==> src/rtl/uart_rx.sv <==
// uart_rx: 8N1 UART receiver with 16x oversampling.
// Serial rx and the baud sample strobe are synchronised into clk. Rising
// edges of the synced strobe form the tick that paces every counter. Each bit
// is judged from a single sample taken near its centre. Only frames with a
// valid stop bit update rx_data.
`timescale 1ps/1ps

module uart_rx #(
    parameter int DATA_BITS  = 8,
    parameter int OVERSAMPLE = 16
) (
    input  logic                 clk,
    input  logic                 reset,
    input  logic                 baud_rate_sample_clk,
    input  logic                 rx,
    output logic [DATA_BITS-1:0] rx_data,
    output logic                 rx_done
);

    localparam int TW = (OVERSAMPLE > 1) ? $clog2(OVERSAMPLE) : 1;
    localparam int BW = (DATA_BITS > 1) ? $clog2(DATA_BITS) : 1;

    // Centre of the start bit, counted from the detected falling edge.
    localparam logic [TW-1:0] HALF_LAST = TW'(OVERSAMPLE / 2 - 1);
    // One full bit period, counted from one bit centre to the next.
    localparam logic [TW-1:0] FULL_LAST = TW'(OVERSAMPLE - 1);
    localparam logic [BW-1:0] LAST_BIT  = BW'(DATA_BITS - 1);

    typedef enum logic [1:0] {
        ST_IDLE  = 2'd0,
        ST_START = 2'd1,
        ST_DATA  = 2'd2,
        ST_STOP  = 2'd3
    } state_t;

    // Synchronisers and strobe edge detector
    logic                 rx_meta_r;
    logic                 rx_sync_r;
    logic                 strb_meta_r;
    logic                 strb_sync_r;
    logic                 strb_prev_r;
    logic                 tick_s;

    // FSM state and datapath registers
    state_t               state_r;
    state_t               state_nxt_s;
    logic [TW-1:0]        tick_cnt_r;
    logic [TW-1:0]        tick_cnt_nxt_s;
    logic [BW-1:0]        bit_cnt_r;
    logic [BW-1:0]        bit_cnt_nxt_s;
    logic [DATA_BITS-1:0] shift_r;
    logic [DATA_BITS-1:0] shift_nxt_s;
    logic [DATA_BITS-1:0] rx_data_r;
    logic [DATA_BITS-1:0] rx_data_nxt_s;
    logic                 rx_done_r;
    logic                 rx_done_nxt_s;

    // Two-flop synchronisers. rx presets high so reset looks like an idle line.
    always_ff @(posedge clk or negedge reset) begin
        if (!reset) begin
            rx_meta_r   <= 1'b1;
            rx_sync_r   <= 1'b1;
            strb_meta_r <= 1'b0;
            strb_sync_r <= 1'b0;
            strb_prev_r <= 1'b0;
        end else begin
            rx_meta_r   <= rx;
            rx_sync_r   <= rx_meta_r;
            strb_meta_r <= baud_rate_sample_clk;
            strb_sync_r <= strb_meta_r;
            strb_prev_r <= strb_sync_r;
        end
    end

    // One-clk tick on each rising edge of the synchronised strobe.
    assign tick_s = strb_sync_r & ~strb_prev_r;

    // State and datapath register bank.
    always_ff @(posedge clk or negedge reset) begin
        if (!reset) begin
            state_r    <= ST_IDLE;
            tick_cnt_r <= {TW{1'b0}};
            bit_cnt_r  <= {BW{1'b0}};
            shift_r    <= {DATA_BITS{1'b0}};
            rx_data_r  <= {DATA_BITS{1'b0}};
            rx_done_r  <= 1'b0;
        end else begin
            state_r    <= state_nxt_s;
            tick_cnt_r <= tick_cnt_nxt_s;
            bit_cnt_r  <= bit_cnt_nxt_s;
            shift_r    <= shift_nxt_s;
            rx_data_r  <= rx_data_nxt_s;
            rx_done_r  <= rx_done_nxt_s;
        end
    end

    // Next-state and datapath logic. Counters move only on tick.
    always_comb begin
        state_nxt_s    = state_r;
        tick_cnt_nxt_s = tick_cnt_r;
        bit_cnt_nxt_s  = bit_cnt_r;
        shift_nxt_s    = shift_r;
        rx_data_nxt_s  = rx_data_r;
        rx_done_nxt_s  = 1'b0;

        case (state_r)
            ST_IDLE: begin
                if (rx_sync_r == 1'b0) begin
                    state_nxt_s    = ST_START;
                    tick_cnt_nxt_s = {TW{1'b0}};
                end else begin
                    state_nxt_s = ST_IDLE;
                end
            end

            ST_START: begin
                if (tick_s) begin
                    if (tick_cnt_r == HALF_LAST) begin
                        if (rx_sync_r == 1'b0) begin
                            state_nxt_s    = ST_DATA;
                            tick_cnt_nxt_s = {TW{1'b0}};
                            bit_cnt_nxt_s  = {BW{1'b0}};
                        end else begin
                            // Line went back high before mid start bit: a glitch.
                            state_nxt_s = ST_IDLE;
                        end
                    end else begin
                        tick_cnt_nxt_s = tick_cnt_r + TW'(1);
                    end
                end else begin
                    tick_cnt_nxt_s = tick_cnt_r;
                end
            end

            ST_DATA: begin
                if (tick_s) begin
                    if (tick_cnt_r == FULL_LAST) begin
                        tick_cnt_nxt_s = {TW{1'b0}};
                        shift_nxt_s    = {rx_sync_r, shift_r[DATA_BITS-1:1]};
                        if (bit_cnt_r == LAST_BIT) begin
                            state_nxt_s = ST_STOP;
                        end else begin
                            bit_cnt_nxt_s = bit_cnt_r + BW'(1);
                        end
                    end else begin
                        tick_cnt_nxt_s = tick_cnt_r + TW'(1);
                    end
                end else begin
                    tick_cnt_nxt_s = tick_cnt_r;
                end
            end

            ST_STOP: begin
                if (tick_s) begin
                    if (tick_cnt_r == FULL_LAST) begin
                        state_nxt_s    = ST_IDLE;
                        tick_cnt_nxt_s = {TW{1'b0}};
                        if (rx_sync_r == 1'b1) begin
                            rx_data_nxt_s = shift_r;
                            rx_done_nxt_s = 1'b1;
                        end else begin
                            // Framing error: the byte is discarded silently.
                            rx_data_nxt_s = rx_data_r;
                        end
                    end else begin
                        tick_cnt_nxt_s = tick_cnt_r + TW'(1);
                    end
                end else begin
                    tick_cnt_nxt_s = tick_cnt_r;
                end
            end

            default: begin
                state_nxt_s    = ST_IDLE;
                tick_cnt_nxt_s = {TW{1'b0}};
            end
        endcase
    end

    assign rx_data = rx_data_r;
    assign rx_done = rx_done_r;

endmodule

==> config.mk <==
export PLATFORM = ihp-sg13g2
export DESIGN_NAME = uart_rx
export DESIGN_NICKNAME = d
export VERILOG_FILES = /design/src/rtl/uart_rx.sv
export SDC_FILE = /design/constraint.sdc
export NUM_CORES = 1
export LEC_CHECK = 0
export BUFFER_PORTS_ARGS = -buffer_cell sg13g2_buf_2
export CAP_MARGIN = 20
export CELL_PAD_IN_SITES_DETAIL_PLACEMENT = 1
export CELL_PAD_IN_SITES_GLOBAL_PLACEMENT = 1
export CORE_MARGIN = 20
export CORE_UTILIZATION = 43
export DETAILED_ROUTE_END_ITERATION = 10
export PLACE_DENSITY_LB_ADDON = 0.1
export SYNTH_ARGS = -nofsm -noshare
export SYNTH_HDL_FRONTEND = slang
export SYNTH_SLANG_ARGS = --single-unit
export TNS_END_PERCENT = 100
==> constraint.sdc <==
create_clock -name clk -period 1.3 [get_ports clk]
set_clock_uncertainty 0.15 [all_clocks]
set_input_delay 0.26 -clock clk [delete_from_list [all_inputs] [get_ports clk]]
set_output_delay 0.26 -clock clk [all_outputs]
set_load 0.05 [all_outputs]
==> ihp-sg13g2_excerpts/config.mk <==
# Excerpt of ihp-sg13g2/config.mk
# The design's config.mk overrides what is set with ?=.
export DONT_USE_CELLS += \
sg13g2_lgcp_1 \
sg13g2_sighold \
sg13g2_slgcp_1 \
sg13g2_dfrbp_2
export IO_PLACER_V ?= Metal2
export IO_PLACER_H ?= Metal3
export MIN_ROUTING_LAYER    ?= Metal2
export MAX_ROUTING_LAYER    ?= Metal5
==> ihp-sg13g2_excerpts/tech.lef <==
# Excerpt of ihp-sg13g2/lef/sg13g2_tech.lef
LAYER Metal2
  TYPE ROUTING ;
  DIRECTION VERTICAL ;
  PITCH 0.48 ;
  WIDTH 0.20 ;
END Metal2
LAYER Metal3
  TYPE ROUTING ;
  DIRECTION HORIZONTAL ;
  PITCH 0.42 ;
  WIDTH 0.20 ;
END Metal3
LAYER Metal4
  TYPE ROUTING ;
  DIRECTION VERTICAL ;
  PITCH 0.48 ;
  WIDTH 0.20 ;
END Metal4
LAYER Metal5
  TYPE ROUTING ;
  DIRECTION HORIZONTAL ;
  PITCH 0.42 ;
  WIDTH 0.20 ;
END Metal5
# Excerpt of ihp-sg13g2/lef/sg13g2_stdcell.lef
SITE CoreSite
  CLASS CORE ;
  SIZE 0.48 BY 3.78 ;
END CoreSite
==> ihp-sg13g2_excerpts/setRC.tcl <==
# Excerpt of ihp-sg13g2/setRC.tcl
# kohm/um and pF/um, for estimates until the routed wires are extracted.
set_layer_rc -layer Metal2 -resistance 2.53519E-03 -capacitance 1.69121E-04
set_layer_rc -layer Metal3 -resistance 1.54329E-03 -capacitance 1.82832E-04
set_layer_rc -layer Metal4 -resistance 6.31424E-04 -capacitance 1.66454E-04
set_layer_rc -layer Metal5 -resistance 6.84051E-04 -capacitance 8.57431E-05
set_wire_rc -signal -resistance 2.07259E-03 -capacitance 1.73072E-04
set_wire_rc -clock -resistance 2.48603E-03 -capacitance 1.44812E-04
==> ihp-sg13g2_excerpts/cells.lib <==
/* Parts of the Liberty data used for synthesis and timing (excerpt, values as in the source).
   Cells: for some kinds of gate, the type with the most total area after synthesis (run 1). Some
   cells of the worst setup path after synthesis (run 1) are included. Some of that path's arcs have
   their delay table, with only the index points near the path's slews and loads. Where several
   tables fit an arc's edges, the slowest sets its delay; tables that set no delay on this path are
   left out. Further tables are examples, with their first few index points only. Other cells,
   attributes and tables are omitted. */
/* ihp-sg13g2/lib/sg13g2_stdcell_typ_1p20V_25C.lib */
library (sg13g2_stdcell_typ_1p20V_25C) {
  delay_model : table_lookup;
  capacitive_load_unit (1,pf);
  leakage_power_unit : "1pW";
  time_unit : "1ns";
  voltage_unit : "1V";
  nom_temperature : 25;
  nom_voltage : 1.2;
  operating_conditions (sg13g2_stdcell_typ_1p20V_25C) {
    process : 1;
    temperature : 25;
    voltage : 1.2;
  }
  lu_table_template (TIMING_DELAY_7x7ds1) {
    variable_1 : input_net_transition;
    variable_2 : total_output_net_capacitance;
  }
  power_lut_template (passive_POWER_7x1ds1) {
    variable_1 : input_transition_time;
  }
  cell (sg13g2_buf_8) {
    area : 23.5872;
    pin (X) {
      direction : "output";
      function : "A";
      timing () {
        related_pin : "A";
        timing_sense : positive_unate;
        timing_type : combinational;
        cell_rise (TIMING_DELAY_7x7ds1) {
          index_1 ("0.0966, 0.174, 0.3294");
          index_2 ("0.001, 0.1872, 0.312");
          values ( \
            "0.0936785, 0.167695, 0.211413", \
            "0.118276, 0.194256, 0.23788", \
            "0.153844, 0.234287, 0.277558" \
          );
        }
      }
    }
    pin (A) {
      direction : "input";
      capacitance : 0.00856578;
    }
  }
  cell (sg13g2_dfrbpq_1) {
    area : 48.9888;
    cell_leakage_power : 510.516;
    pin (Q) {
      direction : "output";
      function : "IQ";
      timing () {
        related_pin : "CLK";
        timing_sense : non_unate;
        timing_type : rising_edge;
        cell_rise (TIMING_DELAY_7x7ds1) {
          index_1 ("0.0186, 0.0966, 0.174");
          index_2 ("0.001, 0.0234");
          values ( \
            "0.156312, 0.221556", \
            "0.193883, 0.259702", \
            "0.219552, 0.28525" \
          );
        }
      }
    }
    pin (CLK) {
      direction : "input";
      capacitance : 0.00276968;
      internal_power () {
        rise_power (passive_POWER_7x1ds1) {
          index_1 ("0.0186, 0.0966, 0.174");
          values ( \
            "0.0110468, 0.0106605, 0.0106869" \
          );
        }
      }
    }
    pin (D) {
      direction : "input";
      capacitance : 0.00141962;
    }
    pin (RESET_B) {
      direction : "input";
      capacitance : 0.00508666;
    }
    ff (IQ,IQN) {
      clear : "RESET_B'";
      clocked_on : "CLK";
      next_state : "D";
    }
  }
  cell (sg13g2_mux2_1) {
    area : 18.144;
    cell_leakage_power : 246.339;
    pin (X) {
      direction : "output";
      function : "(!S*A0)+(S*A1)";
      timing () {
        related_pin : "S";
        timing_sense : negative_unate;
        timing_type : combinational;
        when : "(A0 * !A1)";
        cell_fall (TIMING_DELAY_7x7ds1) {
          index_1 ("0.0186, 0.0966");
          index_2 ("0.001, 0.0234");
          values ( \
            "0.138607, 0.204684", \
            "0.171992, 0.237997" \
          );
        }
      }
    }
    pin (A0) {
      direction : "input";
      capacitance : 0.00278055;
    }
    pin (A1) {
      direction : "input";
      capacitance : 0.00288461;
    }
    pin (S) {
      direction : "input";
      capacitance : 0.00505031;
    }
  }
  cell (sg13g2_nand3b_1) {
    area : 12.7008;
    pin (Y) {
      direction : "output";
      function : "!(!A_N*B*C)";
      timing () {
        related_pin : "C";
        timing_sense : negative_unate;
        timing_type : combinational;
        cell_fall (TIMING_DELAY_7x7ds1) {
          index_1 ("0.0186, 0.0966");
          index_2 ("0.001, 0.0234");
          values ( \
            "0.0602347, 0.196311", \
            "0.0852217, 0.226951" \
          );
        }
      }
    }
    pin (A_N) {
      direction : "input";
      capacitance : 0.00222256;
    }
    pin (B) {
      direction : "input";
      capacitance : 0.00297309;
    }
    pin (C) {
      direction : "input";
      capacitance : 0.00298984;
    }
  }
  cell (sg13g2_nor4_2) {
    area : 21.7728;
    pin (Y) {
      direction : "output";
      function : "!(A+B+C+D)";
      timing () {
        related_pin : "C";
        timing_sense : negative_unate;
        timing_type : combinational;
        cell_rise (TIMING_DELAY_7x7ds1) {
          index_1 ("0.0186, 0.0966");
          index_2 ("0.001, 0.0468");
          values ( \
            "0.0914896, 0.366506", \
            "0.115165, 0.392629" \
          );
        }
      }
    }
    pin (A) {
      direction : "input";
      capacitance : 0.00575888;
    }
    pin (B) {
      direction : "input";
      capacitance : 0.00571716;
    }
    pin (C) {
      direction : "input";
      capacitance : 0.00567206;
    }
    pin (D) {
      direction : "input";
      capacitance : 0.00553397;
    }
  }
  cell (sg13g2_o21ai_1) {
    area : 9.072;
    cell_leakage_power : 126.64;
    pin (Y) {
      direction : "output";
      function : "!((A1+A2)*B1)";
    }
    pin (A1) {
      direction : "input";
      capacitance : 0.00337155;
    }
    pin (A2) {
      direction : "input";
      capacitance : 0.0033406;
    }
    pin (B1) {
      direction : "input";
      capacitance : 0.00320963;
    }
  }
  cell (sg13g2_or2_2) {
    area : 10.8864;
    pin (X) {
      direction : "output";
      function : "(A+B)";
      timing () {
        related_pin : "A";
        timing_sense : positive_unate;
        timing_type : combinational;
        cell_fall (TIMING_DELAY_7x7ds1) {
          index_1 ("0.174, 0.3294");
          index_2 ("0.001, 0.0468, 0.078");
          values ( \
            "0.174911, 0.254961, 0.293035", \
            "0.212216, 0.295897, 0.334406" \
          );
        }
      }
    }
    pin (A) {
      direction : "input";
      capacitance : 0.00245609;
    }
    pin (B) {
      direction : "input";
      capacitance : 0.00228363;
    }
  }
}
* Word level (Yosys, flattened, before mapping)
Index checks and enable logic that the tools add are counted.
Operators by class: add/subtract/negate cells 2, equal/unequal tests 16, muxes and demuxes 27, bitwise logic cells 2, reduce and logical (&&, ||, !) cells 8
Operator list (count):
- $mux W4 | 5
- $mux W3 | 6
- $ne A2 B2 Y1 const B | 9
- $mux W2 | 8
- $reduce_and A7 Y1 | 2
- $pmux W4 S3 | 1
- $pmux W2 S4 | 1
- $pmux W3 S2 | 1
- $mux W1 | 5
- $add A4 B1 Y4 const B | 1
- $eq A2 B2 Y1 const B | 2
- $eq A4 B3 Y1 const B | 1
- $eq A4 B4 Y1 const B | 1
- $reduce_and A4 Y1 | 1
- $add A3 B1 Y3 const B | 1
- $eq A3 B3 Y1 const B | 1
- $reduce_and A3 Y1 | 1
- $eq A2 B1 Y1 const B | 1
- $logic_not A2 Y1 | 1
- $ne A2 B1 Y1 const B | 1
- $reduce_and A2 Y1 | 1
- $reduce_bool A2 Y1 | 1
- $reduce_or A2 Y1 | 1
- $and A1 B1 Y1 | 1
- $not A1 Y1 | 1
Word-level totals: register bits after elaboration 31, input bits 4, output and inout bits 9, word-level logic and storage cells 66

* Longest topological paths before layout
Gate-level depths: netlist (run 1).
depth in word-level cells 5, mapped depth 5, mapped depth without buffers 4

* Worst setup path after synthesis (run 1)
No wires, ideal clock.
kind register to register, from register tick_cnt_r[0], to register rx_data_r[0] (netlist: rx_data[0]), library setup time 0.123 ns, arrival 1.018 ns, data required time 1.027 ns, setup slack 0.009 ns, stages on the path, launching flop included 6, path buffers 1, clock period less this slack 1.291 ns, cells stage by stage dfrbpq_1 nand3b_1 or2_2 nor4_2 buf_8 mux2_1
Between the ends: longest elaborated chain between the ends 2
RTL lines:
- start: declaration | line 47 | logic [TW-1:0] tick_cnt_r;
- start signal: assignment | line 82 | tick_cnt_r <= {TW{1'b0}};
- start signal: assignment | line 89 | tick_cnt_r <= tick_cnt_nxt_s;
- $eq A4 B4 Y1 | line 155 | if (tick_cnt_r == FULL_LAST) begin
- $reduce_and A4 Y1 (no source line)
- end signal: assignment | line 85 | rx_data_r <= {DATA_BITS{1'b0}};
- end signal: assignment | line 92 | rx_data_r <= rx_data_nxt_s;
- end: declaration | line 53 | logic [DATA_BITS-1:0] rx_data_r;
No other way between the ends. A chain may end at the register's enable or synchronous reset.

* Final worst setup path (run 1)
from register tick_cnt_r[1], to register shift_r[4]
Between the ends: longest elaborated chain between the ends 2
RTL lines:
- $eq A4 B4 Y1 | line 137 | if (tick_cnt_r == FULL_LAST) begin
- $reduce_and A3 Y1 (no source line)
- end signal: assignment | line 84 | shift_r <= {DATA_BITS{1'b0}};
- end signal: assignment | line 91 | shift_r <= shift_nxt_s;
- end: declaration | line 51 | logic [DATA_BITS-1:0] shift_r;
No other way between the ends.

* Cells and area after synthesis (run 1), for the excerpt's cell types
Instances and area:
- dfrbpq_1 | count 31, area 1518.7 µm²
- mux2_1 | count 18, area 326.6 µm²
- o21ai_1 | count 12, area 108.9 µm²
- buf_8 | count 1, area 23.6 µm²
- nor4_2 | count 1, area 21.8 µm²
- nand3b_1 | count 1, area 12.7 µm²
- or2_2 | count 1, area 10.9 µm²
- other types (17) | count 55, area 466.3 µm²
- total | count 120, area 2489.3 µm²

* Worst setup path after synthesis (run 1), arc by arc
No wires, ideal clock.
Start of the path: kind register to register, launch clock arrival 0.0000 ns
Arc by arc:
- dfrbpq_1 | arc CLK to Q, edge in and out rise to rise, input transition 0.0000 ns, fanout 6, load capacitance 0.0212 pF, arc delay 0.2060 ns, output arrival 0.2060 ns
- nand3b_1 | arc C to Y, edge in and out rise to fall, input transition 0.0947 ns, fanout 6, load capacitance 0.0181 pF, arc delay 0.1926 ns, output arrival 0.3986 ns
- or2_2 | arc A to X, edge in and out fall to fall, input transition 0.1742 ns, fanout 4, load capacitance 0.0145 pF, arc delay 0.1986 ns, output arrival 0.5973 ns
- nor4_2 | arc C to Y, edge in and out fall to rise, input transition 0.0522 ns, fanout 1, load capacitance 0.0087 pF, arc delay 0.1482 ns, output arrival 0.7454 ns
- buf_8 | arc A to X, edge in and out rise to rise, input transition 0.1382 ns, fanout 9, load capacitance 0.0422 pF, arc delay 0.1235 ns, output arrival 0.8690 ns
- mux2_1 | arc S to X, edge in and out rise to fall, input transition 0.0393 ns, fanout 1, load capacitance 0.0014 pF, arc delay 0.1487 ns, output arrival 1.0177 ns
At the end point: arrival 1.0177 ns, data required time 1.0266 ns, setup slack 0.0089 ns

==> metrics.md, run 1 <==
| Metric | Value |
|---|---|
| Outcome | finished clean |
| Minimum clock period | 1.22 ns |
| Syn Area/Cell | 20.7 µm² |
| Layout area overhead | 15.6% |
| Setup Viol. Count Final | 0 |
| Pwr/cell area | 776 nW/µm² |
| IR drop worst, VDD | about 5.2 mV |
| Static Leakage | 163 nW |
| Routed len/inst | between 20 and 25 µm |
| Number of diodes | 0 |
| Sw Pwr | 0.451 mW |
| Initial Util | 45.7% |
| Pins over their fanout limit | 0 |
| Mapped Cells | 120 |
| Proportion of layout cells with a drive suffix above 1 | 16.4% |
| Die area | 13500 µm² |
| R2R Setup Slk | about 0.076 ns |
| Global-route Metal4 utilization | 0% |
| Worst setup margin | 0.0756 ns |
| Synth Warn # | 1 |
| Maximum clock insertion buffer count | 2 |
| Worst Hold Class | reg2reg |
| Crit path capture type | register |
| Clk Tree Root Cell | buf_4 |
| Largest net degree at the start of global routing | 9 |
| Design area | 2880 µm² |
| Comb power frac | 14.4% |
| Via density | 6.06 |
| Final hold vios | 0 |
| Well Taps | 0 |
| GP Congestion | 0.499 |
| First-pass GRT wire length | 6570 µm |
| Grt ovf | 0 |
| TritonCTS clock tree | done |
| Total power | 2.23 mW |
| Num CTS Buffers | 9 |
| Cell Count, Final, Fillers Out | 159 |
| CTS sink count | 31 |
| Routed WL | 3910 µm |
| Via count | 963 |
| Final #Nets | ~160 |
| Clock Power Share | 20.8% |
| All-Layer GR Usage | 4.42% |
| Cell area after synthesis | 2490 µm² |
| Register area share after synthesis | 61.0% |
| Setup TNS | 0 ns |
| Synth Register Bits | 31 |
| GR Layer Usage Metal3 | 6.59% |
| Residual DRC | 0 |
| Worst slew margin | ~88% |
| Post-CTS setup repair buffer count | 0 |
| Buffers on Ports | 12 |
| Sw Share | between 20% and 30% |
| WP data arrival | between 1 and 1.5 ns |
| Ys flop type | dfrbpq_1 |
| Max_cap viols | 0 |
| Dpl ws | 0.00912 ns |
| Metal2 Usage GRT | 11.8% |
| Die Ht | 116 µm |
| CTS H-tree depth | 3 |
| Dpl cells | 147 |
| Part of the cycle the worst path needs | 94.2% |
| Worst setup path category | reg2reg |
| Antenna Nets Post-Route | 0 |
| Core area | 5450 µm² |
| CP required | 1.25 ns |
| Final-report max-slew violation count | 0 |
| CP Launch Type | register |
| Worst-path clk slew | about 0.040 ns |
| Vias in the first global route | 1045 |
| Pint | 1.78 mW |
| Net Count, Synth | 124 |
| DP HPWL | between 2000 and 3000 µm |
| Initial antenna violation count | 0 |
| Sequential share of power | 64.9% |
| Most Crowded Layer GR | Metal2 |
| 1st-iter DRT viols | 35 |
| Crit-path max FO | 7 |
| Die span in x | 116 µm |
| Max frequency | around 800 MHz |
| Skew-Pair Late Insertion Delay | 0.21 ns |
| Placed cell area | 2710 µm² |
| Least-Margin Pin Slew | a little over 0.3 ns |
| Row count | 19 |
| Cell variety after synth | 24 |
| DRT Pass-1 Iters | 4 |
| # IOs | 13 |
cells in the mapped netlist (2+ instances only):
library cell,n,area share (%)
nor4_1,3,1.3
nand4_1,2,0.87
nor3_1,3,1.1
o21ai_1,12,4.4
a21oi_1,5,1.8
dfrbpq_1,31,61
buf_1,2,0.58
nand3_1,4,1.5
nor2_1,5,1.5
nand2_1,12,3.5
mux2_1,18,13
inv_1,8,1.7
nand2b_1,3,1.1
nor2b_1,2,0.73
worst max-delay path, stage by stage (launching register included):
cell and delay (ns):
dfrbpq_1 0.23, nand4_1 0.19, nor4_1 0.14, buf_2 0.15
buf_8 0.10, mux2_1 0.15
through the flow:
step	hold WS (ns)	util (%)
floorplan	0.0336	-
global placement	0.0353	49.7
detailed placement	0.0364	49.7
CTS	0.000561	52.5
global route	0.0521	52.8
finish	0.0460	52.8
cell families (layout without fill, tap and decap cells):
| kind of cell | after synthesis | in the layout | share of synthesized area, % |
|---|---|---|---|
| mux | 18 | 18 | 13.1 |
| compound gates | 20 | 20 | 7.72 |
| flops | 31 | 31 | 61.0 |
| xor+xnor | 2 | 2 | 1.17 |
| buf+inv | 12 | 51 | 3.64 |
| simple gates | 37 | 37 | 13.3 |
final timing paths:
path	start	to	depth (start not counted)
hold reg to reg	rx_meta_r	rx_sync_r	0
setup / recovery	tick_cnt_r[1]	shift_r[4]	5
setup reg to reg	tick_cnt_r[1]	shift_r[4]	5
min in group asynchronous	reset	strb_meta_r	1
hold / removal	rx_meta_r	rx_sync_r	0
max in group asynchronous	reset	rx_data[7]	2
power groups by stage:
stage                     clock network [mW]  logic (mW)  registers, mW
after floorplan                            0       0.186           1.47
after global placement                     0       0.307           1.46
after detailed placement                   0       0.313           1.46
after CTS                              0.478       0.321           1.45
after global routing                   0.520       0.363           1.45
final                                  0.464       0.321           1.45
sequential cells by signal (all words and copies together) (netlist names):
name         flops
rx_meta_r        1
rx_data          8
tick_cnt_r       4
strb_prev_r      1
bit_cnt_r        3
strb_meta_r      1
rx_sync_r        1
strb_sync_r      1
rx_done          1
shift_r          8
state_r          2
area by class of cell:
| class | count | area [µm²] |
|---|---|---|
| Fill cell | 346 | 2570 |
| Sequential cell | 31 | 1520 |
| Multi-Input combinational cell | 77 | 880 |
| Timing Repair Buffer | 33 | 299 |
| Clock buffer | 9 | 131 |
| Inverter | 8 | 43.5 |
| Clock inverter | 1 | 5.44 |
what timing repair did:
action,in CTS,in global routing
pin swaps,0,3
setup endpoints to repair,4,15
hold buffers,1,1
resized for setup,1,1
hold endpoints to repair,1,1
routing by layer:
layer,routed length [µm],vias to the layer above
Metal1,-,525
Metal2,2200,430
Metal3,1680,8
Metal4,32,0
Metal5,0,-
cells in the final DEF, fill, tap and decap left out, drive strengths merged, types with 3 or more instances in the layout:
master and n:
nand2b 3, nand3 4, mux2 18, buf 40, nand2 12, a21oi 5, nor2 5, nor4 4
o21ai 12, dfrbpq 31, nor3 3, inv 9
No activity file was read; power rests on OpenSTA's default activity.
==> run 2, diff against run 1 <==
- ABC_AREA: unset -> 1
- CORE_UTILIZATION: 43 -> 42
==> metrics.md, run 2 <==
| Metric | Value |
|---|---|
| Design area | 2870 µm² |
| Total power | ~2.3 mW |
| 1st-iter DRT viols | 27 |
| Largest family of logic cells by synthesized area | simple AND/OR/NAND/NOR gates |
| Layout area overhead | 11.4% |
| Via count | between 1000 and 1500 |
| Largest net degree at the start of global routing | 9 |
| Max frequency | 831 MHz |
| Final-report max-slew violation count | 0 |
| Synth Warn # | 1 |
| Pins over their fanout limit | 0 |
| Minimum clock period | 1.20 ns |
| Routed WL | 3810 µm |
| Final hold vios | 0 |
| Routed len/inst | 20.1 µm |
| DRT Pass-1 Iters | 4 |
| XOR/XNOR share of the synthesized area | 0% |
| Proportion of layout cells with a drive suffix above 1 | 20.0% |
| Die span in x | approximately 120 µm |
| Clk Tree Root Cell | buf_4 |
| Worst Hold Class | reg2reg |
| Via density | 5.42 |
| Crit-path max FO | 8 |
| First-pass GRT wire length | between 6000 and 7000 µm |
| Worst-path clk slew | 0.04 ns |
| Comb power frac | 16.6% |
| Most numerous cell in the Yosys netlist | nand2_1 |
| Cell Count, Final, Fillers Out | 190 |
| Most common cell after layout, fill and taps aside | nand2_1 |
| CTS sink count | 31 |
| TritonCTS clock tree | done |
| # IOs | 13 |
| Static Leakage | 181 nW |
| Register area share after synthesis | 58.9% |
| Part of the cycle the worst path needs | 92.5% |
| Initial Util | 43.9% |
| Placed cell area | roughly 2700 µm² |
| Sequential share of power | between 60% and 70% |
| CP top delay family | simple AND/OR/NAND/NOR gates |
| Mapped Cells | between 150 and 200 |
| Metal4 WL | around 44 µm |
| Layout Utilization | about half |
| Cell Chain, Critical Path | nand2_2, nor2b_2, nand2_2, inv_2, nand4_1, buf_2, buf_2, o21ai_1 |
| Worst setup margin | approximately 0.097 ns |
| Ys flop type | dfrbpq_1 |
| Core area | about 6000 µm² |
| Pint | 1.82 mW |
| Metal2 Routed Length | ~2200 µm |
| Synth Register Bits | 31 |
| Synth top cells by count | nand2_1 (48), dfrbpq_1 (31), inv_1 (21), o21ai_1 (20), nand3_1 (7) |
| Largest area contributor in the netlist | dfrbpq_1 |
| Worst slew margin | roughly nine tenths |
| Portion of netlist area occupied by mux cells | 0% |
| CTS H-tree depth | 3 |
| Die Ht | 118 µm |
| RSZ-0062 raised after global routing | false |
| Slowest-stage cell, CP | dfrbpq_1 |
| Net Count, Synth | 162 |
| CP peak stage delay | 0.23 ns |
| Initial antenna violation count | 0 |
| Setup TNS | 0 ns |
| CP required | 1.23 ns |
| Buffers on Ports | 12 |
| Maximum clock insertion buffer count | 2 |
| Crit path capture type | register |
| All-Layer GR Usage | 4.18% |
| WP data arrival | 1.14 ns |
| Antenna Nets Post-Route | 0 |
| Sw Pwr | roughly 0.51 mW |
| Clock Power Share | 20.0% |
| CP Launch Type | register |
| Dpl ws | -0.00681 ns |
| Buf+Inv Stages, Crit Path | 3 |
| Syn Area/Cell | 16.3 µm² |
| Vias in the first global route | about 1100 |
| Sw Share | 21.8% |
| Least-Margin Pin Slew | 0.210 ns |
| Dpl cells | 175 |
| Yosys top cell area share | 58.9% |
| GP Congestion | roughly 0.47 |
| Hold Worst Slack | 0.0435 ns |
| Die area | 14000 µm² |
| Worst setup path category | reg2reg |
| Outcome | finished clean |
| Well Taps | 0 |
| Number of diodes | 0 |
| Num CTS Buffers | 9 |
| Pwr/cell area | between 800 and 900 nW/µm² |
| Final #Nets | 195 |
| Cell variety after synth | 19 |
| Residual DRC | 0 |
| Leading cell types in the layout, fill and taps excluded | nand2_1 (48), dfrbpq_1 (30), inv_1 (22) |
| DP HPWL | 2940 µm |
| Cell area after synthesis | 2580 µm² |
| Max layer used | Metal4 |
| Setup Viol. Count Final | 0 |
| Skew-Pair Late Insertion Delay | 0.21 ns |
| Top cells by area, synth | dfrbpq_1 (59%), nand2_1 (14%), o21ai_1 (7.0%), inv_1 (4.4%), nand3_1 (2.5%) |
| Grt ovf | 0 |
| Max_cap viols | 0 |
| IR drop worst, VDD | 4.29 mV |
| Row count | 20 |
| Metal3 routed WL | 1580 µm |
| Compound-Gate Fraction of Synth Area | 8.66% |
| Simple-gate share of the synthesized area | 24.3% |
==> run 2: cell count changes after synthesis, sizes merged, moves of 4 or more <==
cell   before  now
inv         8   22
mux2       18    0
nand2      12   51
nor4        4    0
o21ai      12   20
==> run 2: final timing paths <==
check / from / end / slack [ns] / cells past startpoint
max: tick_cnt_r[0] / rx_data[6] / 0.1 / 8
min: rx_meta_r / rx_sync_r / 0.04 / 0
max reg2reg: tick_cnt_r[0] / rx_data[6] / 0.1 / 8
min reg2reg: rx_meta_r / rx_sync_r / 0.04 / 0
max in group asynchronous: reset / bit_cnt_r[1] / 0.62 / 2
min in group asynchronous: reset / shift_r[6] / 0.10 / 1
==> run 2: kinds of logic (layout without fill, tap and decap cells) <==
family          after synthesis  count (layout)
simple gates                 77              77
flops                        31              31
buf+inv                      26              58
compound gates               24              24
==> run 2: repair_timing <==
action,4_1_cts,5_1_grt
setup endpoints to repair,1,21
setup buffers,0,3
resized for setup,1,6
hold buffers,2,0
hold endpoints to repair,2,0
==> run 2: cell type report <==
cell class	instances	area, µm²
flip-flops and latches	31	1520
fillers	417	3010
clock buffers	9	131
repair buffers	26	238
multi-input cells	101	856
clock inverters	1	5.44
inverters	22	122
==> run 2: worst reg2reg max path, stage by stage (launching register included) <==
cell and delay (ns):
dfrbpq_1 0.23, nand2_2 0.09, nor2b_2 0.09, nand2_2 0.08
inv_2 0.04, nand4_1 0.08, buf_2 0.11, buf_2 0.12
o21ai_1 0.10
==> run 2: power groups by stage <==
stage	Clock [mW]	Combinational [mW]	Sequential [mW]
after global placement	0	0.367	1.49
after floorplan	0	0.295	1.47
after CTS	0.481	0.388	1.47
final	0.467	0.388	1.48
after detailed placement	0	0.380	1.49
after global routing	0.515	0.449	1.49
==> run 2: metal layers <==
layer | up-vias | track usage (%)
Metal1 | 586 | -
Metal2 | 437 | 10.9
Metal3 | 6 | 6.45
Metal4 | 0 | 0
Metal5 | - | 0
==> run 3, diff against run 2 <==
- CORE_UTILIZATION: 42 -> 36
- clock period: 1.3 -> 1 ns (I/O delays scaled with it)
==> metrics.md, run 3 (same netlist as run 2, synthesis figures left out) <==
| Metric | Value |
|---|---|
| Part of the cycle the worst path needs | 115% |
| # IOs | 13 |
| Grt ovf | 0 |
| Row count | 21 |
| Static Leakage | approximately 200 nW |
| Worst setup margin | -0.153 ns |
| Initial antenna violation count | 0 |
| Proportion of layout cells with a drive suffix above 1 | between 30% and 40% |
| CTS sink count | 31 |
| CP peak stage delay | between 0.15 and 0.2 ns |
| Die area | 15500 µm² |
| Setup crit start | tick_cnt_r[1] |
| IR drop worst, VDD | 10.3 mV |
| Initial Util | around two fifths |
| Via density | 5.20 |
| Routed WL | 4660 µm |
| Worst slew margin | between 90% and 100% |
| Buffers on Ports | 12 |
| Placed cell area | about 3000 µm² |
| GP Congestion | 0.485 |
| WP data arrival | 1.11 ns |
| Final hold vios | 0 |
| Via count | between 1000 and 1500 |
| Setup TNS | -2.29 ns |
| Outcome | complete, but fails checks |
| CTS H-tree depth | 3 |
| Crit-path max FO | 3 |
| All-Layer GR Usage | 4.34% |
| CP top delay family | simple AND/OR/NAND/NOR gates |
| Pwr/cell area | 1040 nW/µm² |
| Total power | between 3 and 4 mW |
| R2r startpoint | tick_cnt_r[1] |
| Well Taps | 0 |
| Core area | approximately 6700 µm² |
| Dpl ws | -0.108 ns |
| Failing checks | negative setup slack |
| Cell Count, Final, Fillers Out | 230 |
| TritonCTS clock tree | done |
| Layout Utilization | roughly 50% |
| Worst-path clk slew | ~0.04 ns |
| Crit path top cell by count | nand2_2 |
| Largest net degree at the start of global routing | 9 |
| Worst setup path category | reg2reg |
| Final #Nets | 229 |
| 1st-iter DRT viols | 53 |
| Design area | 3330 µm² |
| Layout area overhead | 29.3% |
| Setup Viol. Count Final | 26 |
| Crit path capture type | register |
| CP required | ~0.96 ns |
| Final-report max-slew violation count | 0 |
| Buf+Inv Stages, Crit Path | 2 |
| Clk Tree Root Cell | buf_4 |
| Most common cell after layout, fill and taps aside | buf_1 |
| Worst Hold Class | reg2reg |
| Die span in x | 125 µm |
| Dpl cells | just over 200 |
| Skew-Pair Late Insertion Delay | 0.22 ns |
| First-pass GRT wire length | 7420 µm |
| Cell Chain, Critical Path | nand2_2, nor2b_2, buf_1, buf_2, nand2_2, nand2_2, nor2b_2, nand2_2, nand2_2, nand2_1 |
| Minimum clock period | about 1.2 ns |
| RSZ-0062 raised after global routing | true |
| Routed len/inst | 20.2 µm |
| DP HPWL | 3300 µm |
| Number of diodes | 0 |
| Least-Margin Pin Slew | 0.182 ns |
| Hold Worst Slack | roughly 0.045 ns |
| DRT Pass-1 Iters | 3 |
| Maximum clock insertion buffer count | 2 |
| Residual DRC | 0 |
| Leading cell types in the layout, fill and taps excluded | buf_1 (39), nand2_1 (30), dfrbpq_1 (25) |
| Max_cap viols | 0 |
| Hold path startpoint | strb_meta_r |
| Vias in the first global route | 1312 |
| Pins over their fanout limit | 0 |
| Antenna Nets Post-Route | 0 |
| Num CTS Buffers | 9 |
| Slowest-stage cell, CP | dfrbpq_2 |
| Max frequency | roughly 870 MHz |
| Die Ht | around 120 µm |
| CP Launch Type | register |
## run 3: final cells by class
cell class,count,area [µm²]
clock buffer,15,174
multi-input combinational,101,938
sequential,31,1530
inverter,22,132
timing repair buffer,60,553
fill,470,3330
clock inverter,1,5.44
## run 3: what timing repair did
| item | 4_1_cts | 5_1_grt |
|---|---|---|
| hold buffers | 2 | 0 |
| setup endpoints to repair | 26 | 26 |
| pin swaps | 5 | 13 |
| setup buffers | 3 | 6 |
| hold endpoints to repair | 2 | 0 |
| gates resized for setup | 16 | 21 |
## run 3: final timing paths
kind                                     to  slack (ns)  depth (start not counted)
worst max-delay path             state_r[0]       -0.15                         10
worst min-delay path            strb_sync_r        0.05                          0
worst max register to register   state_r[0]       -0.15                         10
worst min register to register  strb_sync_r        0.05                          0
max in group asynchronous         rx_sync_r        0.39                          2
min in group asynchronous         rx_meta_r        0.06                          1
## run 3: where the power goes
part | internal, mW | total (mW) | switching (mW)
sequential | 1.86 | 1.92 | 0.0607
clock | 0.399 | 0.703 | 0.305
combinational | 0.377 | 0.844 | 0.467
## run 3: routing by layer
layer | share of wire, % | vias up | wire length (µm) | track usage (%)
Metal1 | - | 665 | - | -
Metal2 | 60 | 526 | 2810 | 11.3
Metal3 | 40 | 6 | 1840 | 6.60
Metal4 | 0.21 | 0 | 10 | 0
Metal5 | 0 | - | 0 | 0
